### config.mk
export PLATFORM = asap7
export DESIGN_NAME = processing_element
export DESIGN_NICKNAME = d
export VERILOG_FILES = /design/src/rtl/pe_pkg.sv /design/src/rtl/processing_element_abs_diff.sv /design/src/rtl/processing_element.sv
export SDC_FILE = /design/constraint.sdc
export NUM_CORES = 1
export LEC_CHECK = 0
export BUFFER_PORTS_ARGS = -buffer_cell BUFx4_ASAP7_75t_R
export CAP_MARGIN = 40
export CORE_ASPECT_RATIO = 1.25
export CORE_MARGIN = 3
export CORE_UTILIZATION = 30
export CORNER = TC
export CTS_CLUSTER_SIZE = 12
export DETAILED_ROUTE_END_ITERATION = 8
export GPL_TIMING_DRIVEN = 1
export PLACE_DENSITY_LB_ADDON = 0.3
export SKIP_CTS_REPAIR_TIMING = 1
export SLEW_MARGIN = 5
export SYNTH_ARGS = -nofsm -noshare
export SYNTH_HDL_FRONTEND = slang
export SYNTH_SLANG_ARGS = --single-unit
### constraint.sdc
# times in ps, capacitances in fF
create_clock -name clock -period 1200 [get_ports clock]
set_input_delay 60 -clock clock [delete_from_list [all_inputs] [get_ports clock]]
set_output_delay 60 -clock clock [all_outputs]
set_load 5 [all_outputs]
### src/rtl/pe_pkg.sv
// Shared widths and limits for the SAD processing element.
package pe_pkg;
    localparam int unsigned       PIXEL_W = 8;
    localparam logic [PIXEL_W-1:0] SAD_MAX = 8'hFF;
endpackage

### src/rtl/processing_element_abs_diff.sv
// Combinational unsigned absolute difference |a - b|.
module abs_diff
    import pe_pkg::*;
(
    input  logic [PIXEL_W-1:0] a,
    input  logic [PIXEL_W-1:0] b,
    output logic [PIXEL_W-1:0] d
);
    always_comb begin
        d = (a >= b) ? (a - b) : (b - a);
    end
endmodule

### src/rtl/processing_element.sv
// One SAD processing element: selects a search pixel, accumulates |r - s| with
// saturation, and forwards r one cycle later to the next element.
module processing_element
    import pe_pkg::*;
(
    input  logic               clock,
    input  logic               reset_n,
    input  logic [PIXEL_W-1:0] r,
    input  logic [PIXEL_W-1:0] s1,
    input  logic [PIXEL_W-1:0] s2,
    input  logic               s1s2_mux,
    input  logic               new_dist,
    output logic [PIXEL_W-1:0] accumulate,
    output logic [PIXEL_W-1:0] r_pipe
);
    logic [PIXEL_W-1:0] w_s_sel;
    logic [PIXEL_W-1:0] w_diff;
    logic [PIXEL_W:0]   w_sum;
    logic [PIXEL_W-1:0] w_sat;
    logic [PIXEL_W-1:0] r_acc;
    logic [PIXEL_W-1:0] r_pipe_q;

    always_comb begin
        w_s_sel = s1s2_mux ? s2 : s1;
    end

    abs_diff u_abs_diff (
        .a (r),
        .b (w_s_sel),
        .d (w_diff)
    );

    // Extra carry bit detects overflow so the sum clamps instead of wrapping.
    always_comb begin
        w_sum = {1'b0, r_acc} + {1'b0, w_diff};
        w_sat = w_sum[PIXEL_W] ? SAD_MAX : w_sum[PIXEL_W-1:0];
    end

    always_ff @(posedge clock or negedge reset_n) begin
        if (!reset_n) begin
            r_acc    <= '0;
            r_pipe_q <= '0;
        end else begin
            r_acc    <= new_dist ? w_diff : w_sat;
            r_pipe_q <= r;
        end
    end

    assign accumulate = r_acc;
    assign r_pipe     = r_pipe_q;
endmodule

* After elaboration in Yosys (flattened, before gate mapping)
Cells that the tools add are included.
Word-level totals: register bits 16, bits of input ports 28, output and inout bits 16, word-level logic and storage cells 10
Cells by class: add/sub/neg operators 3, order comparisons 1, mux-type cells 4
Operators by type and width (number):
- two-way mux 8 bit | 4
- subtractor 8 bit | 2
- adder 8 x 8 -> 9 bit | 1
- >= comparator 8 bit | 1

* Logic depth before layout (Yosys ltp)
depth in word-level cells 6, mapped depth 20, gate-level depth less buffers 18

* By module
Synthesis repeated with hierarchy kept, for this count alone.
Second synthesis, totals: cells, all modules 214, area, all modules 26.929 um^2
By module, submodules not included:
- processing_element | times used 1, cells an instance 127, area each 17.219 um^2, sequential area each 6.065 um^2
- abs_diff | times used 1, cells an instance 87, area each 9.710 um^2, sequential area each 0.000 um^2

* Worst setup path after synthesis
Ideal clock, no wire load.
path kind in2reg, from in s1s2_mux, to reg r_acc[7], in the netlist accumulate[7], setup time 28.4 ps, data arrival time 578.1 ps, data required time 1171.6 ps, path slack 593.5 ps, stages 20, path buffers 2, cells stage by stage BUFx3 > NAND2x1 > OA21x2 > INVx1 > FAx1 > MAJx2 > OA21x2 > AOI211x1 > BUFx6f > NAND2x1 > NAND2x1 > INVx1 > FAx1 > INVx1 > AOI221x1 > OA21x2 > MAJx2 > OA31x2 > AND2x4 > AOI22x1
Between the ends: cells in the longest elaborated chain, start to end 6, elaborated cells on any way between the ends 8, those cells by class add/sub: 3; order compare: 1; mux: 4
RTL lines:
- start: declaration | RTL line processing_element.sv:11 | input logic s1s2_mux,
- two-way mux 8 bit (*) | RTL line processing_element.sv:24 | w_s_sel = s1s2_mux ? s2 : s1;
- subtractor 8 bit / >= comparator 8 bit (equally long branches) | RTL line processing_element_abs_diff.sv:10 | d = (a >= b) ? (a - b) : (b - a);
- two-way mux 8 bit (*) | RTL line processing_element_abs_diff.sv:10
- adder 8 x 8 -> 9 bit | RTL line processing_element.sv:35 | w_sum = {1'b0, r_acc} + {1'b0, w_diff};
- two-way mux 8 bit | RTL line processing_element.sv:36 | w_sat = w_sum[PIXEL_W] ? SAD_MAX : w_sum[PIXEL_W-1:0];
- two-way mux 8 bit (*) | RTL line processing_element.sv:44 | r_acc <= new_dist ? w_diff : w_sat;
- end signal: assignment | RTL line processing_element.sv:44
- end: declaration | RTL line processing_element.sv:20 | logic [PIXEL_W-1:0] r_acc;
Mark *: on every way between the ends. The rest lies on a longest branch, timed or not.

* Final worst setup path
from in s1s2_mux, to reg r_acc[5], in the netlist accumulate[5]
The elaborated chain is that of the path after synthesis.

==> metrics.md <==
| Metric | Value |
|---|---|
| Drt drc | 0 |
| Min Tclk post-route | 637 ps |
| Status | finished clean |
| GR Overflow Total | 0 |
| Initial DRC Count | 38 |
| Vias in the first global route | around 2200 |
| Lkg Pwr | between 20 and 30 nW |
| Placed Instance Area | between 30 and 40 µm² |
| Synth top area share | 0.202 |
| Num CTS Buffers | 3 |
| Post-synthesis instance total | about 240 |
| CP Class | in2reg |
| # IOs | 44 |
| Total number of vias | about 2200 |
| Ys Warns | 1 |
| Antenna-violating nets left | 0 |
| Setup tns final | 0 ps |
| HP Class | in2async |
| Fin. Hold Viols | 0 |
| Layout net count | between 300 and 400 |
| Sequential-to-total area share from yosys stat | 0.202 |
| Pre-antenna DRT Iters | 3 |
| Worst skew pair latency | roughly 52 ps |
| Final setup violation count | 0 |
| Finished Cell Area | between 30 and 40 µm² |
| Area grow syn2layout | 23.9% |
| Share of the clock period used by the worst path | 0.531 |
| Vias per inst | just under 6 |
| Clock buffer depth | 2 |
| IO buf count | 43 |
| Root buf cell | BUFx4 |
| RSZ-0062 raised after global routing | no |
| Pwr/cell area | 3810 mW/mm² |
| CTS tree | done |
| Cell accounting for the most synthesized area | DFFASRHQNx1 |
| Die ar. | ~260 µm² |
| Global router's overall resource usage | 0.0310 |
| Fraction of layout cells with a size suffix above 1 | 0.485 |
| Die H | between 15 and 20 µm |
| Initial Util | 0.311 |
| Max IR drop VDD | just over 0.7 mV |
| Worst relative slew slack | 0.563 |
| Max Cap Viol | 0 |
| Die Width | between 10 and 15 µm |
| Mapped Area | around 30 µm² |
| WP data arrival | ~670 ps |
| First-pass GRT wire length | a little over 1000 µm |
| Crit Path Max Fanout | 22 |
| Netlist cell types | roughly 40 |
| CTS H-tree depth | 1 |
| DP Wirelength | between 500 and 600 µm |
| Synth top area cells | DFFASRHQNx1 (20%), XNOR2x2 (9.6%), OA21x2 (6.1%) |
| # diodes | 0 |
| Core Region | between 90 and 100 µm² |
| FP Rows | 40 |
| Yosys reg bits | 16 |
| GP Congestion | 0.540 |
| Worst EP required | approximately 1200 ps |
| Startpoint type of the worst setup path | input pin |
| Largest net degree at the start of global routing | 23 |
| Fmax | 1.57 GHz |
| Setup Skew | roughly 3.3 ps |
| Routed WL per cell | approximately 1.7 µm |
| Total wire length | 660 µm |
| Slew Limit Fails | 0 |
| Clock Pin Slew Worst Setup and Hold Paths | around 22 ps |
| CTS Sinks | 16 |
| Avg Inst Size Synth | ~0.12 µm² |
| Crit end category | register |
| Slew @ Worst Pin | approximately 140 ps |
-- sequential cells by signal, summed over array words and instances, names as in the netlist --
name        flops
r_pipe          8
accumulate      8
-- kinds of logic after synthesis --
group,Yosys count,synth area share
other cells,1,0.00146
buf+inv,42,0.0749
xor+xnor,24,0.129
flops,16,0.202
fa+ha+maj,12,0.0599
compound gates,73,0.292
simple gates,76,0.240
-- final timing paths --
check                               from             to  slack (ps)  cells after the start
min reg2reg                accumulate[0]  accumulate[0]          80                      2
min                              reset_n  accumulate[0]           8                      1
max in group asynchronous        reset_n      r_pipe[6]        1174                      1
max                             s1s2_mux  accumulate[5]         563                     19
min in group clock                  r[1]      r_pipe[1]          16                      1
max reg2reg                accumulate[4]  accumulate[4]         827                     11
-- cell type report --
type,instances,area (µm²)
tap,80,2.33
timing repair buffer,43,4.39
inverter,35,1.55
fill,515,59.1
clock buffer,4,0.481
multi-input combinational,185,21.6
tie,16,0.700
sequential,16,6.07
-- power breakdown --
group	switching (mW)	internal, mW	total, mW
registers	0.00431	0.0202	0.0245
logic	0.0519	0.0520	0.104
clock network	0.00562	0.00730	0.0129
total	0.0618	0.0794	0.141
-- per-stage QoR --
step                setup slack [ps]  power [mW]   util  std cells  hold WS (ps)
floorplan                        594       0.113      -        259          38.8
global placement                 511       0.129  0.381        375          69.4
detailed placement               502       0.130  0.381        375          69.5
CTS                              565       0.143  0.386        379          7.46
global route                     536       0.148  0.386        379          7.07
finish                           563       0.141  0.386        379          8.34
-- critical path, stage by stage --
cell	delay, ps
BUFx4	39
NAND2x1	24
OA21x2	26
INVx1	20
FAx1	49
MAJx2	43
OA21x2	31
AOI211x1	71
NAND2x1	50
NAND2x1	20
INVx1	20
FAx1	28
INVx1	24
AOI221x1	18
OA21x2	28
MAJx2	30
OA31x2	36
AND2x4	30
AOI22x1	16
-- per-layer routing --
layer / routed length (µm) / share of wire / track usage
M2: 215 / 0.33 / 0.0531
M3: 324 / 0.49 / 0.0635
M5: 36 / 0.055 / 0.0160
M6: 0 / 0 / 0
M4: 83 / 0.13 / 0.0191
M7: 0 / 0 / 0
-- cell usage after synthesis (all sizes together) --
| cell type | count |
|---|---|
| AND2 | 17 |
| OA21 | 18 |
| OAI21 | 2 |
| TIEHI | 1 |
| NOR2 | 10 |
| AO21 | 15 |
| NAND2 | 14 |
| AO31 | 1 |
| OA22 | 3 |
| FA | 3 |
| AOI21 | 6 |
| NOR3 | 1 |
| OR3 | 4 |
| XNOR2 | 19 |
| OR4 | 5 |
| NAND3 | 2 |
| AND4 | 6 |
| AO22 | 1 |
| OA211 | 12 |
| MAJ | 9 |
| BUF | 7 |
| OR2 | 11 |
| AND3 | 5 |
| INV | 35 |
| OA31 | 1 |
| DFFASRHQN | 16 |
| OR5 | 1 |
| AOI211 | 2 |
| AOI221 | 1 |
| AOI22 | 6 |
| AO211 | 1 |
| AO221 | 4 |
| XOR2 | 5 |
-- cell usage in the layout (no fill, tap or decap), types with 2 or more instances in the layout --
| cell type | n |
|---|---|
| OAI21x1 | 2 |
| OA21x2 | 18 |
| AOI211x1 | 2 |
| XNOR2x2 | 18 |
| MAJx2 | 9 |
| AND2x2 | 16 |
| AOI21x1 | 6 |
| OA22x2 | 3 |
| XOR2x2 | 4 |
| OR4x1 | 5 |
| AND3x1 | 5 |
| DFFASRHQNx1 | 16 |
| NAND3x1 | 2 |
| AND4x1 | 5 |
| AO21x1 | 15 |
| NAND2x1 | 13 |
| OA211x2 | 12 |
| NOR2x1 | 10 |
| INVx1 | 34 |
| TIEHIx1 | 16 |
| OR2x2 | 11 |
| OR3x1 | 4 |
| BUFx4 | 46 |
| FAx1 | 3 |
| AOI22x1 | 6 |
| AO221x1 | 4 |
Power figures use the tool's default switching activity.
